$ cat src/rtl/cpu_pkg.sv
// cpu_pkg -- shared definitions for the CPU sequencer slice.
//   opcode_e  : 3-bit instruction opcodes
//   step_e    : sequencer step encodings S0..S7
//   strobes_t : bundle of datapath strobes produced by the decode
//   is_mem_op : true for opcodes that read a memory operand into the ACC
package cpu_pkg;

  localparam int SEQ_LEN_DEFAULT = 8;

  typedef enum logic [2:0] {
    OP_HLT  = 3'b000,
    OP_SKZ  = 3'b001,
    OP_ADD  = 3'b010,
    OP_ANDD = 3'b011,
    OP_XORR = 3'b100,
    OP_LDA  = 3'b101,
    OP_STO  = 3'b110,
    OP_JMP  = 3'b111
  } opcode_e;

  typedef enum logic [2:0] {
    S0 = 3'd0, S1 = 3'd1, S2 = 3'd2, S3 = 3'd3,
    S4 = 3'd4, S5 = 3'd5, S6 = 3'd6, S7 = 3'd7
  } step_e;

  typedef struct packed {
    logic inc_pc;
    logic load_acc;
    logic load_pc;
    logic rd;
    logic wr;
    logic load_ir;
    logic datactl_ena;
  } strobes_t;

  // Opcodes whose execute phase reads memory and loads the accumulator.
  function automatic logic is_mem_op(input opcode_e op);
    logic r;
    case (op)
      OP_ADD, OP_ANDD, OP_XORR, OP_LDA: r = 1'b1;
      default:                          r = 1'b0;
    endcase
    return r;
  endfunction

endpackage

$ cat src/rtl/cpu_sequencer_if.sv
// cpu_sequencer_if -- bus between the controlling environment and the
// sequencer.
//   Controls (master -> slave): ena, opcode, zero [, fetch]
//   Results  (slave -> master): inc_pc, load_acc, load_pc, rd, wr, load_ir,
//                               datactl_ena, halt, step [, sync_err]
// Optional: SEQ_SYNC_CHECK_EN adds the fetch / sync_err pair.
interface cpu_sequencer_if;
  logic       ena;
  logic [2:0] opcode;
  logic       zero;
  logic       inc_pc;
  logic       load_acc;
  logic       load_pc;
  logic       rd;
  logic       wr;
  logic       load_ir;
  logic       datactl_ena;
  logic       halt;
  logic [2:0] step;
`ifdef SEQ_SYNC_CHECK_EN
  logic       fetch;
  logic       sync_err;

  modport master (
    output ena, opcode, zero, fetch,
    input  inc_pc, load_acc, load_pc, rd, wr, load_ir, datactl_ena,
           halt, step, sync_err
  );
  modport slave (
    input  ena, opcode, zero, fetch,
    output inc_pc, load_acc, load_pc, rd, wr, load_ir, datactl_ena,
           halt, step, sync_err
  );
`else
  modport master (
    output ena, opcode, zero,
    input  inc_pc, load_acc, load_pc, rd, wr, load_ir, datactl_ena,
           halt, step
  );
  modport slave (
    input  ena, opcode, zero,
    output inc_pc, load_acc, load_pc, rd, wr, load_ir, datactl_ena,
           halt, step
  );
`endif
endinterface

$ cat src/rtl/seq_op_decode.sv
// seq_op_decode -- combinational strobe decode from step, opcode and zero.
//   active_i  : 1 when the sequencer may drive strobes (ena, not halted,
//               not in reset); 0 forces every strobe low
//   step_i    : current step
//   opcode_i  : instruction opcode
//   zero_i    : accumulator-zero flag (only looked at in S5/S7)
//   strobes_o : decoded datapath strobes
module seq_op_decode
  import cpu_pkg::*;
(
  input  logic     active_i,
  input  step_e    step_i,
  input  opcode_e  opcode_i,
  input  logic     zero_i,
  output strobes_t strobes_o
);

  // Step/opcode decode; rd and wr are never set together in any branch.
  always_comb begin
    strobes_o = '0;
    if (active_i) begin
      case (step_i)
        S0: begin
          strobes_o.rd      = 1'b1;
          strobes_o.load_ir = 1'b1;
        end
        S1: begin
          strobes_o.rd      = 1'b1;
          strobes_o.load_ir = 1'b1;
          strobes_o.inc_pc  = 1'b1;
        end
        S2: strobes_o = '0;
        S3: strobes_o.inc_pc = 1'b1;
        S4: begin
          case (opcode_i)
            OP_ADD, OP_ANDD, OP_XORR, OP_LDA: strobes_o.rd = 1'b1;
            OP_STO:  strobes_o.datactl_ena = 1'b1;
            default: strobes_o = '0;
          endcase
        end
        S5: begin
          case (opcode_i)
            OP_ADD, OP_ANDD, OP_XORR, OP_LDA: begin
              strobes_o.rd       = 1'b1;
              strobes_o.load_acc = 1'b1;
            end
            OP_STO: begin
              strobes_o.wr          = 1'b1;
              strobes_o.datactl_ena = 1'b1;
            end
            OP_JMP: begin
              strobes_o.load_pc = 1'b1;
              strobes_o.inc_pc  = 1'b1;
            end
            OP_SKZ:  strobes_o.inc_pc = zero_i;
            default: strobes_o = '0;
          endcase
        end
        S6: begin
          case (opcode_i)
            OP_ADD, OP_ANDD, OP_XORR, OP_LDA: begin
              strobes_o.rd       = 1'b1;
              strobes_o.load_acc = 1'b1;
            end
            OP_STO:  strobes_o.datactl_ena = 1'b1;
            OP_JMP:  strobes_o.load_pc = 1'b1;
            default: strobes_o = '0;
          endcase
        end
        S7: begin
          case (opcode_i)
            OP_SKZ:  strobes_o.inc_pc = zero_i;
            default: strobes_o = '0;
          endcase
        end
        default: strobes_o = '0;
      endcase
    end else begin
      strobes_o = '0;
    end
  end

endmodule

$ cat src/rtl/cpu_sequencer.sv
// cpu_sequencer -- 8-step instruction sequencer with sticky halt.
//   sys_clk : system clock, rising edge
//   rst     : asynchronous active-high reset
//   bus     : cpu_sequencer_if.slave (ena/opcode/zero in; strobes, halt,
//             step out)
// Optional: SEQ_SYNC_CHECK_EN adds fetch input and sticky sync_err output;
// a fetch rising edge outside S0 flags sync_err and resynchronises to S0.
module cpu_sequencer
  import cpu_pkg::*;
#(
  parameter int SEQ_LEN = SEQ_LEN_DEFAULT
) (
  input  logic          sys_clk,
  input  logic          rst,
  cpu_sequencer_if.slave bus
);

  localparam logic [2:0] LAST_STEP = 3'(SEQ_LEN - 1);

  step_e    step_q, step_d;
  logic     halt_q, halt_d;
  strobes_t strobes_s;
  opcode_e  opcode_s;
  logic     active_s;

  assign opcode_s = opcode_e'(bus.opcode);
  // Reset gates strobes too, so S0 fetch strobes never leak during rst.
  assign active_s = bus.ena & ~halt_q & ~rst;

`ifdef SEQ_SYNC_CHECK_EN
  logic fetch_q;
  logic sync_err_q, sync_err_d;
  logic fetch_rise_s;

  assign fetch_rise_s = bus.fetch & ~fetch_q;
`endif

  // State registers.
  always_ff @(posedge sys_clk or posedge rst) begin
    if (rst) begin
      step_q <= S0;
      halt_q <= 1'b0;
`ifdef SEQ_SYNC_CHECK_EN
      fetch_q    <= 1'b0;
      sync_err_q <= 1'b0;
`endif
    end else begin
      step_q <= step_d;
      halt_q <= halt_d;
`ifdef SEQ_SYNC_CHECK_EN
      fetch_q    <= bus.fetch;
      sync_err_q <= sync_err_d;
`endif
    end
  end

  // Next step / halt; a HLT in S3 latches halt and freezes step at S3.
  always_comb begin
    step_d = step_q;
    halt_d = halt_q;
`ifdef SEQ_SYNC_CHECK_EN
    sync_err_d = sync_err_q;
`endif
    if (halt_q) begin
      step_d = step_q;
    end else if (bus.ena) begin
      if ((step_q == S3) && (opcode_s == OP_HLT)) begin
        halt_d = 1'b1;
      end else if (step_q == step_e'(LAST_STEP)) begin
        step_d = S0;
      end else begin
        step_d = step_e'(step_q + 3'd1);
      end
    end else begin
      step_d = step_q;
    end
`ifdef SEQ_SYNC_CHECK_EN
    // Clock-generator fetch phase must coincide with S0; otherwise resync.
    if (!halt_q && fetch_rise_s && (step_q != S0)) begin
      sync_err_d = 1'b1;
      step_d     = S0;
    end else begin
      sync_err_d = sync_err_d;
    end
`endif
  end

  seq_op_decode u_decode (
    .active_i  (active_s),
    .step_i    (step_q),
    .opcode_i  (opcode_s),
    .zero_i    (bus.zero),
    .strobes_o (strobes_s)
  );

  assign bus.inc_pc      = strobes_s.inc_pc;
  assign bus.load_acc    = strobes_s.load_acc;
  assign bus.load_pc     = strobes_s.load_pc;
  assign bus.rd          = strobes_s.rd;
  assign bus.wr          = strobes_s.wr;
  assign bus.load_ir     = strobes_s.load_ir;
  assign bus.datactl_ena = strobes_s.datactl_ena;
  assign bus.halt        = halt_q;
  assign bus.step        = step_q;
`ifdef SEQ_SYNC_CHECK_EN
  assign bus.sync_err    = sync_err_q;
`endif

endmodule

$ cat src/flat_wrapper.sv
// flat-port wrapper written by rule: the top's interface ports become plain ports
module cpu_sequencer_flat import cpu_pkg::*;
#(
  parameter int SEQ_LEN = SEQ_LEN_DEFAULT
)
  (sys_clk, rst, bus_ena, bus_opcode, bus_zero, bus_inc_pc, bus_load_acc, bus_load_pc, bus_rd, bus_wr, bus_load_ir, bus_datactl_ena, bus_halt, bus_step);
  cpu_sequencer_if bus_i ();
  input  logic sys_clk;
  input  logic rst;
  input wire logic [$bits(bus_i.ena)-1:0] bus_ena;
  input wire logic [$bits(bus_i.opcode)-1:0] bus_opcode;
  input wire logic [$bits(bus_i.zero)-1:0] bus_zero;
  output wire logic [$bits(bus_i.inc_pc)-1:0] bus_inc_pc;
  output wire logic [$bits(bus_i.load_acc)-1:0] bus_load_acc;
  output wire logic [$bits(bus_i.load_pc)-1:0] bus_load_pc;
  output wire logic [$bits(bus_i.rd)-1:0] bus_rd;
  output wire logic [$bits(bus_i.wr)-1:0] bus_wr;
  output wire logic [$bits(bus_i.load_ir)-1:0] bus_load_ir;
  output wire logic [$bits(bus_i.datactl_ena)-1:0] bus_datactl_ena;
  output wire logic [$bits(bus_i.halt)-1:0] bus_halt;
  output wire logic [$bits(bus_i.step)-1:0] bus_step;
  assign bus_i.ena = bus_ena;
  assign bus_i.opcode = bus_opcode;
  assign bus_i.zero = bus_zero;
  assign bus_inc_pc = bus_i.inc_pc;
  assign bus_load_acc = bus_i.load_acc;
  assign bus_load_pc = bus_i.load_pc;
  assign bus_rd = bus_i.rd;
  assign bus_wr = bus_i.wr;
  assign bus_load_ir = bus_i.load_ir;
  assign bus_datactl_ena = bus_i.datactl_ena;
  assign bus_halt = bus_i.halt;
  assign bus_step = bus_i.step;
  cpu_sequencer #(.SEQ_LEN(SEQ_LEN)) u_core (.sys_clk(sys_clk), .rst(rst), .bus(bus_i));
endmodule
$ cat config.mk
export PLATFORM = asap7
export DESIGN_NAME = cpu_sequencer_flat
export DESIGN_NICKNAME = d
export VERILOG_FILES = /design/src/rtl/cpu_pkg.sv /design/src/rtl/cpu_sequencer_if.sv /design/src/rtl/seq_op_decode.sv /design/src/rtl/cpu_sequencer.sv /design/src/flat_wrapper.sv
export SDC_FILE = /design/constraint.sdc
export NUM_CORES = 1
export LEC_CHECK = 0
export BUFFER_PORTS_ARGS = -buffer_cell BUFx4_ASAP7_75t_R
export CAP_MARGIN = 20
export CORE_UTILIZATION = 30
export CORNER = BC
export CTS_CLUSTER_SIZE = 10
export DETAILED_ROUTE_END_ITERATION = 7
export GPL_ROUTABILITY_DRIVEN = 0
export HOLD_SLACK_MARGIN = 3.0
export PLACE_DENSITY = 0.57
export SYNTH_ARGS = -nofsm -noshare
export SYNTH_HDL_FRONTEND = slang
export SYNTH_SLANG_ARGS = --single-unit
$ cat constraint.sdc
# times in ps, capacitances in fF
create_clock -name sys_clk -period 230 [get_ports sys_clk]
set_input_delay 11.5 -clock sys_clk [delete_from_list [all_inputs] [get_ports sys_clk]]
set_output_delay 11.5 -clock sys_clk [all_outputs]
set_load 2 [all_outputs]
Word-level counts from Yosys, hierarchy flattened:

Index checks and enable logic that the tools add are counted.

* $add $sub $neg: 1
* equal/unequal tests: 13
* muxes and demuxes: 16
* bitwise operators: 5
* reduce and logical (&&, ||, !) cells: 9

Operator list (number)
* 3-bit equality test (second input constant): 8
* 1-bit two-way mux: 10
* 3-bit by 2-bit equality test with 1-bit output (second input constant): 3
* 7-bit two-way mux: 1
* 3-bit by 1-bit equality test with 1-bit output (second input constant): 2
* 3-bit logical NOT: 2
* 2-bit OR reduction: 3
* 1-bit case mux with 2 select lines: 2
* 4-bit OR reduction: 1
* 3-bit by 1-bit adder with 3-bit output (second input constant): 1
* 3-bit two-way mux: 1
* 1-bit inverter: 3
* 1-bit case mux with 3 select lines: 1
* 3-bit AND reduction: 1
* 3-bit OR reduction: 1
* 1-bit bitwise AND: 2
* 2-bit two-way mux: 1
* 1-bit logical AND: 1

* bits in registers: 4
* input bits: 7
* output and inout port bits: 11
* logic and storage cells: 46

Depth between registers and ports, before layout:

Gate-level depths: netlist (run 1).

* depth in word-level cells: 5
* depth in mapped cells: 4
* mapped depth without buffers: 3

Modules after synthesis:

From an unflattened synthesis (run 1), not the netlist that was laid out.

* cells, all modules: 49
* area, all modules: 5.672 um2

By module, submodules not included
* cpu_sequencer: instances 1, cells each 28, area each 3.601 um2, seq. area each 1.516 um2
* seq_op_decode: instances 1, cells each 21, area each 2.070 um2, seq. area each 0.000 um2

Least setup slack after synthesis (run 1):

OpenSTA, ideal clock, no wires.

* path type: reg2out
* from: reg u_core.step_q[2], in the netlist u_core.bus.step[2]
* to: out bus_wr
* arrival: 119.3 ps
* required time: 218.5 ps
* setup slack: 99.2 ps
* stages on the path, launching flop included: 4
* path buffers: 0
* path through: DFFASRHQNx1 -> INVx3 -> AND4x1 -> AND4x1

* longest elaborated chain between the ends: 3

Ends and longest elaborated chain
* start, declared: line cpu_sequencer.sv:20 `step_e step_q, step_d;`
* start signal, assigned: line cpu_sequencer.sv:48 `step_q <= step_d;`
* 3-bit equality test: line seq_op_decode.sv:22 `case (step_i)`
* 1-bit two-way mux
* 7-bit two-way mux: line seq_op_decode.sv:21 `if (active_i) begin`
* end, declared: line flat_wrapper.sv:17 `output wire logic [$bits(bus_i.wr)-1:0] bus_wr;`

Every way passes these cells.

Final worst setup path (run 1):

* from: reg u_core.step_q[1], in the netlist u_core.bus.step[1]
* to: out bus_inc_pc

* longest elaborated chain between the ends: 4
* elaborated cells between the ends (all ways): 7
* those cells by class: 4 x eq/ne; 2 x mux; 1 x reduce/logical

Ends and longest elaborated chain
* 3-bit by 1-bit equality test with 1-bit output / 3-bit by 2-bit equality test with 1-bit output (equally long branches): line seq_op_decode.sv:22
* 2-bit OR reduction (no source line)
* 1-bit case mux with 3 select lines *: line seq_op_decode.sv:22
* 7-bit two-way mux *: line seq_op_decode.sv:21
* end, declared: line flat_wrapper.sv:13 `output wire logic [$bits(bus_i.inc_pc)-1:0] bus_inc_pc;`

Mark *: on every way between the ends. The rest lies on a longest branch, timed or not.

==> Implementation_results.wiki, run 1 <==
{| class="wikitable"
! Metric !! Value
|-
| Result of the run || completed
|-
| Leading register cell type out of synthesis || DFFASRHQNx1_ASAP7_75t_R
|-
| Slack of the worst reg-to-reg path || between 80 and 90 ps
|-
| Layout overhead on the synthesized area || 50.7%
|-
| Final non-filler cell total || 96
|-
| Clock transition at the registers of the reported paths || between 7 and 8 ps
|-
| Arrival time of data at the critical path endpoint || 168 ps
|-
| Net switching share of the total power || between 40% and 50%
|-
| Path category of the worst min-delay check || in2async
|-
| Number of cell rows || 15
|-
| Leftover overflow at the end of global routing || 0
|-
| Combinational Power Share || about 56%
|-
| Num ports || 18
|-
| Pre-Repair DR Iteration Count || 2
|-
| Synth Instances || between 40 and 50
|-
| Leakage power figure || ~4.7 nW
|-
| Vias per cell || about 5
|-
| Critical R2R Capture || u_core.bus.step[0]$_DFFE_PP0P_
|-
| Total setup violations reported at the end of the flow || 0
|-
| Final Power || 243 uW
|-
| Total number of clock tree sinks || 4
|-
| Fill count || around 110
|-
| Unrepaired setup endpoints after global routing || false
|-
| Endpoint required time on the critical path || about 220 ps
|-
| Number of global-route vias before repair || ~500
|-
| Post-route clock period utilization || between 70% and 80%
|-
| H-tree depth || 1
|-
| Multi-input gate area || 3.25 um^2
|-
| Post-CTS Setup Repair Bufs || 0
|-
| Post-place instance area || between 7 and 8 um^2
|-
| Number of DRC markers in iteration 0 || 10
|-
| Area of the mapped netlist || ~5.4 um^2
|-
| Highest ir drop seen on vdd || around 5.9 mV
|-
| # port buffers || 17
|-
| Slowest cell on the critical path || DFFASRHQNx1_ASAP7_75t_R
|-
| Area occupied by registers || around 1.5 um^2
|-
| Yosys warning count || 1
|-
| Startpoint type of the worst setup path || flop
|-
| Part of the total power dissipated in sequential elements || between 30% and 40%
|-
| Flops & latches, synth || 4
|-
| P_int || 143 uW
|-
| PD cells || 29800 nW/um^2
|-
| Antenna Violating Nets Remaining || 0
|-
| Die area || between 30 and 40 um^2
|-
| Count of maximum capacitance violations || 0
|-
| Setup clock skew after layout || about 0.99 ps
|-
| Die height || approximately 6.2 um
|-
| Number of buffers on the longest clock path || 2
|-
| Worst Setup EP || bus_inc_pc
|-
| Clock network fraction of design power || approximately 11%
|-
| Synth cell count leaders || AND4x1_ASAP7_75t_R (5), AO21x1_ASAP7_75t_R (4), DFFASRHQNx1_ASAP7_75t_R (4), INVx1_ASAP7_75t_R (4), NAND2x1_ASAP7_75t_R (4)
|-
| Die width || between 6 and 7 um
|-
| Pin count of the biggest net entering global routing || 10
|-
| Post-layout min period || around 180 ps
|-
| CTS Root Cell || BUFx2_ASAP7_75t_R
|-
| Fraction of layout instances using a drive strength above 1 || 54.5%
|-
| Cell with the most instances after synthesis || AND4x1_ASAP7_75t_R
|-
| Largest stage delay on the critical path || between 60 and 70 ps
|-
| Largest cells by area after synthesis || DFFASRHQNx1_ASAP7_75t_R (28%), AND4x1_ASAP7_75t_R (9.4%), AO21x1_ASAP7_75t_R (6.5%)
|-
| Aggregate negative setup slack || 0 ps
|-
| Detailed placer's ending HPWL || 89.5 um
|-
| Total detailed-routing wirelength || 106 um
|-
| Total Routing Usage GR || between 3 and 4%
|-
| Type of element capturing the critical path || primary output
|-
| Clock insertion delay at the later pin of the skew report || around 25 ps
|-
| Worst Setup SP || u_core.bus.step[1]$_DFFE_PP0P_
|-
| Worst Setup Path Type || reg2out
|-
| Global-route wire length before repair || roughly 170 um
|-
| Routed wirelength normalized by instance count || about 1.1 um
|-
| Slew Viols, Final || 0
|-
| Power dissipated by switching net loads || 99.9 uW
|-
| Least-Margin Pin Slew || 62.0 ps
|-
| Number of distinct library cells after synthesis || 21
|-
| Critical-path cell list || AND4x1 > AO21x1 > OA211x2 > BUFx4
|-
| Core footprint || 17.1 um^2
|-
| Final net count || between 70 and 80
|-
| Final hold viol count || 0
|-
| Sequential share of the synthesized area || between 20% and 30%
|-
| Starting density of the core || a little under a third
|-
| Number of antenna repair diodes || 0
|-
| Mean post-synth cell area || about 0.12 um^2
|-
| Normalized max-slew margin || between 80% and 90%
|-
| Number of clock buffers inserted by TritonCTS || 3
|-
| Cell depth of the worst flop-to-flop path || 3
|-
| TritonCTS clock tree || built
|-
| Total via count after detailed routing || 482
|-
| Final Util || 47.8%
|-
| Maximum clock frequency || between 5 and 6 GHz
|-
| Post-placement cell count || 92
|-
| Crit path max fanout || 9
|-
| FF-to-FF Start || u_core.bus.step[1]$_DFFE_PP0P_
|-
| Area fraction of the dominant cell type after synthesis || 28.0%
|-
| Cell taking the most area after synthesis || DFFASRHQNx1_ASAP7_75t_R
|-
| Post-synth ARST share || 100%
|-
| Final std cell area, no fill || approximately 8.2 um^2
|-
| # DRC || 0
|}
-- critical path: cells and delay by family, from the launching register on --
family | cells | cell delay (ps)
AOI/OAI and AO/OA | 2 | 29
buffers and inverters | 1 | 18
DFF | 1 | 64
and+or+nand+nor | 1 | 30
-- registers in the layout (all words and copies together) (netlist names) --
signal,cells
u_core.bus.step,3
u_core.bus.halt,1
-- power groups by stage --
stage / clock [mW] / sequential, mW / combinational (mW)
after detailed placement: 0 / 0.0795 / 0.137
after global placement: 0 / 0.0800 / 0.138
after floorplan: 0 / 0.0602 / 0.130
final: 0.0273 / 0.0790 / 0.137
after global routing: 0.0286 / 0.0816 / 0.142
after CTS: 0.0273 / 0.0792 / 0.138
-- per-stage QoR --
| stage | setup slack [ps] | hold WS, ps |
|---|---|---|
| CTS | 50.5 | 7.74 |
| global placement | 78.3 | 26.1 |
| floorplan | 99.2 | 9.25 |
| global route | 46.5 | 7.97 |
| detailed placement | 77.9 | 26.1 |
| finish | 50.5 | 7.66 |
-- cell families after synthesis --
family / after synthesis / synth area share, %
xor+xnor: 2 / 5.93
simple gates: 18 / 33.4
other cells: 1 / 0.809
buf+inv: 8 / 11.1
compound gates: 11 / 20.8
flops: 4 / 28.0
-- layer usage --
metal / GRT usage [%] / wire length, um
M2: 7.05 / 33
M3: 6.85 / 54
M4: 1.16 / 8
M5: 3.68 / 9
M6: 0 / 0
M7: 0 / 0
-- cell usage in the layout (no fill, tap or decap), types with 3 or more instances in the layout --
cell,instances
AND4x1_ASAP7_75t_R,5
BUFx4_ASAP7_75t_R,17
TIEHIx1_ASAP7_75t_R,4
OA211x2_ASAP7_75t_R,3
INVx1_ASAP7_75t_R,4
DFFASRHQNx1_ASAP7_75t_R,4
NAND2x1_ASAP7_75t_R,4
AO21x1_ASAP7_75t_R,4
BUFx2_ASAP7_75t_R,4
-- area by class of cell --
type	instances	area share (%)
multi-input cells	31	39.9
clock buffers	3	2.68
repair buffers	18	22.2
well taps	30	10.7
inverters	6	3.76
tie cells	4	2.15
flip-flops and latches	4	18.6
-- what timing repair did --
item / 4_1_cts / 5_1_grt
hold endpoints to repair: 4 / 0
hold buffers: 1 / 0
resized for setup: 0 / 0
-- worst min path at each step --
| stage | startpoint | end | slack (ps) | cells past startpoint |
|---|---|---|---|---|
| 2_1_floorplan | rst | u_core.bus.halt$_DFF_PP0_ | 9 | 1 |
| 3_3_place_gp | rst | u_core.bus.halt$_DFF_PP0_ | 26 | 2 |
| 3_5_place_dp | rst | u_core.bus.halt$_DFF_PP0_ | 26 | 2 |
| 4_1_cts | rst | u_core.bus.step[2]$_DFFE_PP0P_ | 8 | 3 |
| 5_1_grt | rst | u_core.bus.step[2]$_DFFE_PP0P_ | 8 | 3 |
| 6_report | rst | u_core.bus.step[2]$_DFFE_PP0P_ | 8 | 3 |
Power figures use the tool's default switching activity.
==> inputs of run 2 (changes only) <==
==> constraint.sdc (replaced) <==
# times in ps, capacitances in fF
create_clock -name sys_clk -period 168 [get_ports sys_clk]
set_input_delay 8.4 -clock sys_clk [delete_from_list [all_inputs] [get_ports sys_clk]]
set_output_delay 8.4 -clock sys_clk [all_outputs]
set_load 2 [all_outputs]
==> run 2 against run 1 <==
Final cell count grew 6.3%. Via count up 3.1%. Sequential share of layout area shrank 1.2 points. Die area unchanged. Critical path depth is the same. Register-to-register slack got worse by 69 ps. Sequential power increased by 15%. Largest cell class unchanged. Largest power group unchanged.
==> Implementation_results.wiki, run 2 (synthesis gave the netlist of run 1 again) <==
{| class="wikitable"
! Metric !! Value
|-
| Hold slack || 4.63 ps (-3.03 ps)
|-
| M2 wire length || 40 um (+21%)
|-
| Total number of clock tree sinks || 4 (unchanged)
|-
| M3 wire length || 52 um (-3.7%)
|-
| Slew Viols, Final || 0 (unchanged)
|-
| Slack of the worst reg-to-reg path || 14 ps (-69 ps)
|-
| Highest metal layer with signal wires || M5
|-
| Number of global-route vias before repair || 534 (+7.2%)
|-
| # DRC || 0 (unchanged)
|-
| Largest register FFs || 3 (unchanged)
|-
| Layout overhead on the synthesized area || 61.5%
|-
| Final std cell area, no fill || 8.73 um^2 (+7.2%)
|-
| Worst Setup Path Type || reg2out
|-
| Total detailed-routing wirelength || 115 um (+8.5%)
|-
| TritonCTS clock tree || built
|-
| Total via count after detailed routing || 497 (+3.1%)
|-
| Final hold viol count || 0 (unchanged)
|-
| Total setup violations reported at the end of the flow || 0 (unchanged)
|-
| Routed wirelength normalized by instance count || 1.13 um (+2.1%)
|-
| Num ports || 18 (unchanged)
|-
| Worst Setup SP || u_core.bus.halt$_DFF_PP0_
|-
| Post-place instance area || 8.03 um^2 (+2.2%)
|-
| Highest ir drop seen on vdd || 8.21 mV (+40%)
|-
| M4 routed WL || 10 um (+25%)
|-
| Least-Margin Pin Slew || 41.9 ps (-20.1 ps)
|-
| FF-to-FF Start || u_core.bus.step[0]$_DFFE_PP0P_
|-
| Unrepaired setup endpoints after global routing || false
|-
| Worst Setup EP || bus_rd
|-
| Die area || 39.0 um^2 (unchanged)
|-
| Leakage power figure || 5.19 nW (+10%)
|-
| Number of antenna repair diodes || 0 (unchanged)
|-
| Number of buffers on the longest clock path || 2 (unchanged)
|-
| Count of maximum capacitance violations || 0 (unchanged)
|-
| Clock insertion delay at the later pin of the skew report || 25 ps (about the same)
|-
| Most common library cell in the layout ignoring fill and taps || BUFx4_ASAP7_75t_R
|-
| Critical R2R Capture || u_core.bus.step[1]$_DFFE_PP0P_
|-
| Number of DRC markers in iteration 0 || 9 (-1)
|-
| Final Util || 51.2% (+3.4 points)
|-
| Final Worst Setup Slack || 3.95 ps (-46.5 ps)
|-
| Die height || 6.25 um (unchanged)
|-
| Startpoint type of the worst setup path || flop
|-
| Endpoint required time on the critical path || 160 ps (-59 ps)
|-
| Normalized max-slew margin || 86.9% (+6.3 points)
|-
| Core footprint || 17.1 um^2 (unchanged)
|-
| Global-route wire length before repair || 205 um (+19%)
|-
| Die width || 6.25 um (unchanged)
|-
| Number of clock buffers inserted by TritonCTS || 3 (unchanged)
|-
| Post-Place Worst Slack || 21.4 ps (-56.5 ps)
|-
| PD cells || 43300 nW/um^2 (+45%)
|-
| Arrival time of data at the critical path endpoint || 156 ps (-12 ps)
|-
| H-tree depth || 1 (unchanged)
|-
| Clock transition at the registers of the reported paths || 7 ps (about the same)
|-
| Path category of the worst min-delay check || in2async
|-
| Most frequent cells in the layout || BUFx4_ASAP7_75t_R (17), BUFx3_ASAP7_75t_R (6), AND4x1_ASAP7_75t_R (5)
|-
| Leftover overflow at the end of global routing || 0 (unchanged)
|-
| Post-route clock period utilization || about 100%
|-
| # port buffers || 17 (unchanged)
|-
| Aggregate negative setup slack || 0 ps (unchanged)
|-
| CTS Root Cell || BUFx2_ASAP7_75t_R
|-
| Fraction of layout instances using a drive strength above 1 || 58.3% (+3.8 points)
|-
| Setup clock skew after layout || 0.778 ps (-0.214 ps)
|-
| Pre-Repair DR Iteration Count || 2 (unchanged)
|-
| Crit path max fanout || 7 (-2)
|-
| Type of element capturing the critical path || primary output
|-
| Total Routing Usage GR || 4.42% (+0.66 points)
|-
| Vias per cell || 4.87 (-3.0%)
|-
| Cell depth of the worst flop-to-flop path || 4 (+1)
|-
| Starting density of the core || 31.7% (unchanged)
|-
| Maximum clock frequency || 6.10 GHz
|-
| Final net count || 81 (+8.0%)
|-
| Antenna Violating Nets Remaining || 0 (unchanged)
|-
| Result of the run || completed
|-
| Detailed placer's ending HPWL || 91.3 um (+2.0%)
|-
| Number of cell rows || 15 (unchanged)
|-
| Pin count of the biggest net entering global routing || 8 (-2)
|-
| Post-layout min period || about 160 ps
|}
[run 2: worst min-delay path by stage]
stage | from | endpoint | slack [ps] | depth (start not counted)
floorplan | rst | u_core.bus.halt$_DFF_PP0_ | 6 | 1
global placement | rst | u_core.bus.halt$_DFF_PP0_ | 23 | 2
detailed placement | rst | u_core.bus.step[0]$_DFFE_PP0P_ | 23 | 2
CTS | rst | u_core.bus.step[2]$_DFFE_PP0P_ | 5 | 3
global route | bus_ena | u_core.bus.halt$_DFF_PP0_ | 5 | 2
finish | rst | u_core.bus.step[2]$_DFFE_PP0P_ | 5 | 3
[run 2: power by group]
group | switching [mW] | internal, mW | total, mW
Clock | 0.0141 | 0.0235 | 0.0376
Sequential | 0.0262 | 0.0650 | 0.0912
Combinational | 0.108 | 0.142 | 0.249
Total | 0.148 | 0.230 | 0.378
[run 2: repair_timing]
item | CTS | global route
endpoints found under the hold margin | 4 | 0
endpoints found under the setup margin | 5 | 0
gates resized for setup | 1 | 0
hold buffers | 1 | 0
setup buffers | 4 | 0
[run 2: layout make-up]
type	instances	area [um^2]
fillers	111	8.33
repair buffers	24	2.33
tie cells	4	0.175
flip-flops and latches	4	1.52
clock buffers	3	0.219
inverters	6	0.306
multi-input cells	31	3.31
well taps	30	0.875
[run 2: routing by layer]
layer,global-route usage [%],vias to the layer above
M1,-,205
M4,1.51,16
M5,4.04,0
M6,0,0
M2,8.72,246
M3,7.81,30
M7,0,-
[run 2: stage by stage]
stage | instances | power (mW)
floorplan | 47 | 0.260
CTS | 102 | 0.379
detailed placement | 94 | 0.311
global route | 102 | 0.394
finish | 102 | 0.378
global placement | 94 | 0.312
[run 2: worst max-delay path, stage by stage (launching register included)]
cell and delay, ps:
DFFASRHQNx1_ASAP7_75t_R 45, AND2x4_ASAP7_75t_R 22, AND2x4_ASAP7_75t_R 16, OA211x2_ASAP7_75t_R 27, BUFx4_ASAP7_75t_R 19
==> inputs of run 3 (changes only) <==
--- a/config.mk
+++ b/config.mk
@@ -5,15 +5,15 @@
 export SDC_FILE = /design/constraint.sdc
 export NUM_CORES = 1
 export LEC_CHECK = 0
-export BUFFER_PORTS_ARGS = -buffer_cell BUFx4_ASAP7_75t_R
 export CAP_MARGIN = 20
 export CORE_UTILIZATION = 30
 export CORNER = BC
 export CTS_CLUSTER_SIZE = 10
 export DETAILED_ROUTE_END_ITERATION = 7
+export DONT_BUFFER_PORTS = 1
 export GPL_ROUTABILITY_DRIVEN = 0
 export HOLD_SLACK_MARGIN = 3.0
-export PLACE_DENSITY = 0.57
+export PLACE_DENSITY = 0.48
 export SYNTH_ARGS = -nofsm -noshare
 export SYNTH_HDL_FRONTEND = slang
 export SYNTH_SLANG_ARGS = --single-unit
==> constraint.sdc (replaced) <==
# times in ps, capacitances in fF
create_clock -name sys_clk -period 160 [get_ports sys_clk]
set_input_delay 8 -clock sys_clk [delete_from_list [all_inputs] [get_ports sys_clk]]
set_output_delay 8 -clock sys_clk [all_outputs]
set_load 2 [all_outputs]
==> run 3 against run 2 <==
Sequential power increased by 6.8%. Sequential cell count is the same. Via count fell by 6.0%. Non-clock buffer count down 14. Power is 8.3% lower. Clock power increased by 4%. Combinational power decreased by 16%. Critical endpoint unchanged. Largest cell class unchanged. Largest power group unchanged.
==> Implementation_results.wiki, run 3 (synthesis gave the netlist of run 1 again) <==
{| class="wikitable"
! Metric !! Value
|-
| H-tree depth || 1 (unchanged)
|-
| Endpoint required time on the critical path || 152 ps (-8 ps)
|-
| PD cells || 48100 nW/um^2 (+11%)
|-
| Worst Setup Path Type || reg2out
|-
| Highest ir drop seen on vdd || 9.83 mV (+20%)
|-
| Routed wirelength normalized by instance count || 1.34 um (+19%)
|-
| Final hold viol count || 0 (unchanged)
|-
| Aggregate negative setup slack || 0 ps (unchanged)
|-
| Antenna Violating Nets Remaining || 0 (unchanged)
|-
| Largest register FFs || 3 (unchanged)
|-
| Setup clock skew after layout || 0.681 ps (-0.0969 ps)
|-
| Final Util || 42.2% (-9.0 points)
|-
| Unrepaired setup endpoints after global routing || false
|-
| Die width || 6.25 um (unchanged)
|-
| Crit path max fanout || 7 (unchanged)
|-
| Slowest cell on the critical path || DFFASRHQNx1_ASAP7_75t_R
|-
| Final net count || 67 (-17%)
|-
| Type of element capturing the critical path || primary output
|-
| Count of maximum capacitance violations || 0 (unchanged)
|-
| Combined buffer and inverter count along the critical path || 0 (-1)
|-
| Total Routing Usage GR || 3.96% (-0.47 points)
|-
| Startpoint type of the worst setup path || flop
|-
| Vias per cell || 5.31 (+8.9%)
|-
| Leftover overflow at the end of global routing || 0 (unchanged)
|-
| Number of global-route vias before repair || 447 (-16%)
|-
| Total via count after detailed routing || 467 (-6.0%)
|-
| Total detailed-routing wirelength || 118 um (+2.6%)
|-
| Global-route wire length before repair || 184 um (-10%)
|-
| Fill count || 105 (-5.4%)
|-
| Post-layout min period || around 150 ps
|-
| Pin count of the biggest net entering global routing || 8 (unchanged)
|-
| Clock transition at the registers of the reported paths || 7 ps (about the same)
|-
| # DRC || 0 (unchanged)
|-
| Die height || 6.25 um (unchanged)
|-
| Post-place instance area || 6.12 um^2 (-24%)
|-
| Maximum clock frequency || ~6.5 GHz
|-
| Die area || 39.0 um^2 (unchanged)
|-
| Number of cells upsized or downsized after cts || 0 (-1)
|-
| Starting density of the core || 31.7% (unchanged)
|-
| CTS Root Cell || BUFx2_ASAP7_75t_R
|-
| Detailed placer's ending HPWL || 93 um (+1.9%)
|-
| Largest stage delay on the critical path || 46 ps (about the same)
|-
| Number of clock buffers inserted by TritonCTS || 3 (unchanged)
|-
| Num ports || 18 (unchanged)
|-
| Cell family contributing the most delay on the critical path || flip-flops
|-
| Pre-Repair DR Iteration Count || 2 (unchanged)
|-
| TritonCTS clock tree || built
|-
| Total number of clock tree sinks || 4 (unchanged)
|-
| Layout overhead on the synthesized area || 33.2%
|-
| Number of antenna repair diodes || 0 (unchanged)
|-
| Number of DRC markers in iteration 0 || 25 (+16)
|-
| Post-route clock period utilization || slightly below 100%
|-
| Worst Min Path Start || bus_opcode[0]
|-
| Clock insertion delay at the later pin of the skew report || 25 ps (about the same)
|-
| Result of the run || completed
|-
| Least-Margin Pin Slew || 44.7 ps (+2.83 ps)
|-
| # port buffers || 0 (-17)
|-
| FF-to-FF Start || u_core.bus.step[0]$_DFFE_PP0P_
|-
| Core footprint || 17.1 um^2 (unchanged)
|-
| Most frequent cells in the layout || BUFx2_ASAP7_75t_R (8), AND4x1_ASAP7_75t_R (5)
|-
| Normalized max-slew margin || 86.0% (-0.89 points)
|-
| Total setup violations reported at the end of the flow || 0 (unchanged)
|-
| Path category of the worst min-delay check || in2reg
|-
| Fraction of layout instances using a drive strength above 1 || 48.3% (-10 points)
|-
| Number of cell rows || 15 (unchanged)
|-
| Worst Setup SP || u_core.bus.halt$_DFF_PP0_
|-
| Arrival time of data at the critical path endpoint || 147 ps (-9 ps)
|-
| Most common library cell in the layout ignoring fill and taps || BUFx2_ASAP7_75t_R
|-
| Slew Viols, Final || 0 (unchanged)
|-
| Leakage power figure || 3.77 nW (-27%)
|-
| Final std cell area, no fill || 7.20 um^2 (-18%)
|-
| Number of buffers on the longest clock path || 2 (unchanged)
|-
| Critical-path cell list || AND2x2 > AND2x4 > OA211x2
|}
-- run 3: changes by cell type in the layout (fill, tap and decap cells not counted) --
cell / change
BUFx3_ASAP7_75t_R: -2
AND2x2_ASAP7_75t_R: +1
AND2x4_ASAP7_75t_R: -1
BUFx2_ASAP7_75t_R: +4
BUFx4_ASAP7_75t_R: -17
BUFx6f_ASAP7_75t_R: +1
-- run 3: final timing paths --
path,end,slack (ps),depth (start not counted)
max,bus_rd,5,3
min,u_core.bus.step[0]$_DFFE_PP0P_,8,3
max reg2reg,u_core.bus.step[1]$_DFFE_PP0P_,7,4
min reg2reg,u_core.bus.step[2]$_DFFE_PP0P_,64,2
max in group asynchronous,u_core.bus.step[1]$_DFFE_PP0P_,137,4
min in group asynchronous,u_core.bus.halt$_DFF_PP0_,11,4
-- run 3: metal layers --
metal / global-route usage (%) / wire length, um / vias to the layer above
M2: 7.76 / 42 / 247
M1: - / - / 177
M3: 7.55 / 51 / 30
M7: 0 / 0 / -
M5: 2.61 / 13 / 0
M4: 1.62 / 12 / 13
M6: 0 / 0 / 0
-- run 3: worst register-to-register path, delay by kind of cell, from the launching register on --
kind | cells | stage delay [ps]
AOI/OAI and AO/OA | 1 | 19
buffers and inverters | 1 | 22
and+or+nand+nor | 2 | 42
DFF | 1 | 57
-- run 3: layout make-up --
type	instances	area [um^2]	area share [%]
Sequential cell	4	1.52	21.1
Inverter	6	0.306	4.25
Timing Repair Buffer	10	0.860	11.9
Tap cell	30	0.875	12.1
Multi-Input combinational cell	31	3.25	45.1
Clock buffer	3	0.219	3.04
Tie cell	4	0.175	2.43
-- run 3: repair_timing --
item / in CTS / in global routing
endpoints found under the hold margin: 7 / 0
setup endpoints to repair: 3 / 2
gates cloned: 0 / 0
hold buffers: 5 / 0
setup buffers: 4 / 1
-- run 3: power breakdown --
group / internal, mW / leakage (nW) / switching (mW)
sequential: 0.0683 / 0.476 / 0.0291
combinational: 0.107 / 3.16 / 0.103
clock: 0.0246 / 0.130 / 0.0144
-- run 3: per-stage QoR --
stage | worst slack (ps) | hold WS, ps | power, mW | cells
2_1_floorplan | 30.8 | 5.75 | 0.273 | 47
3_3_place_gp | 17.3 | 5.19 | 0.263 | 75
3_5_place_dp | 14.5 | 5.05 | 0.264 | 75
4_1_cts | 2.67 | 7.49 | 0.334 | 87
5_1_grt | 1.28 | 7.84 | 0.360 | 88
6_report | 5.23 | 8.15 | 0.347 | 88
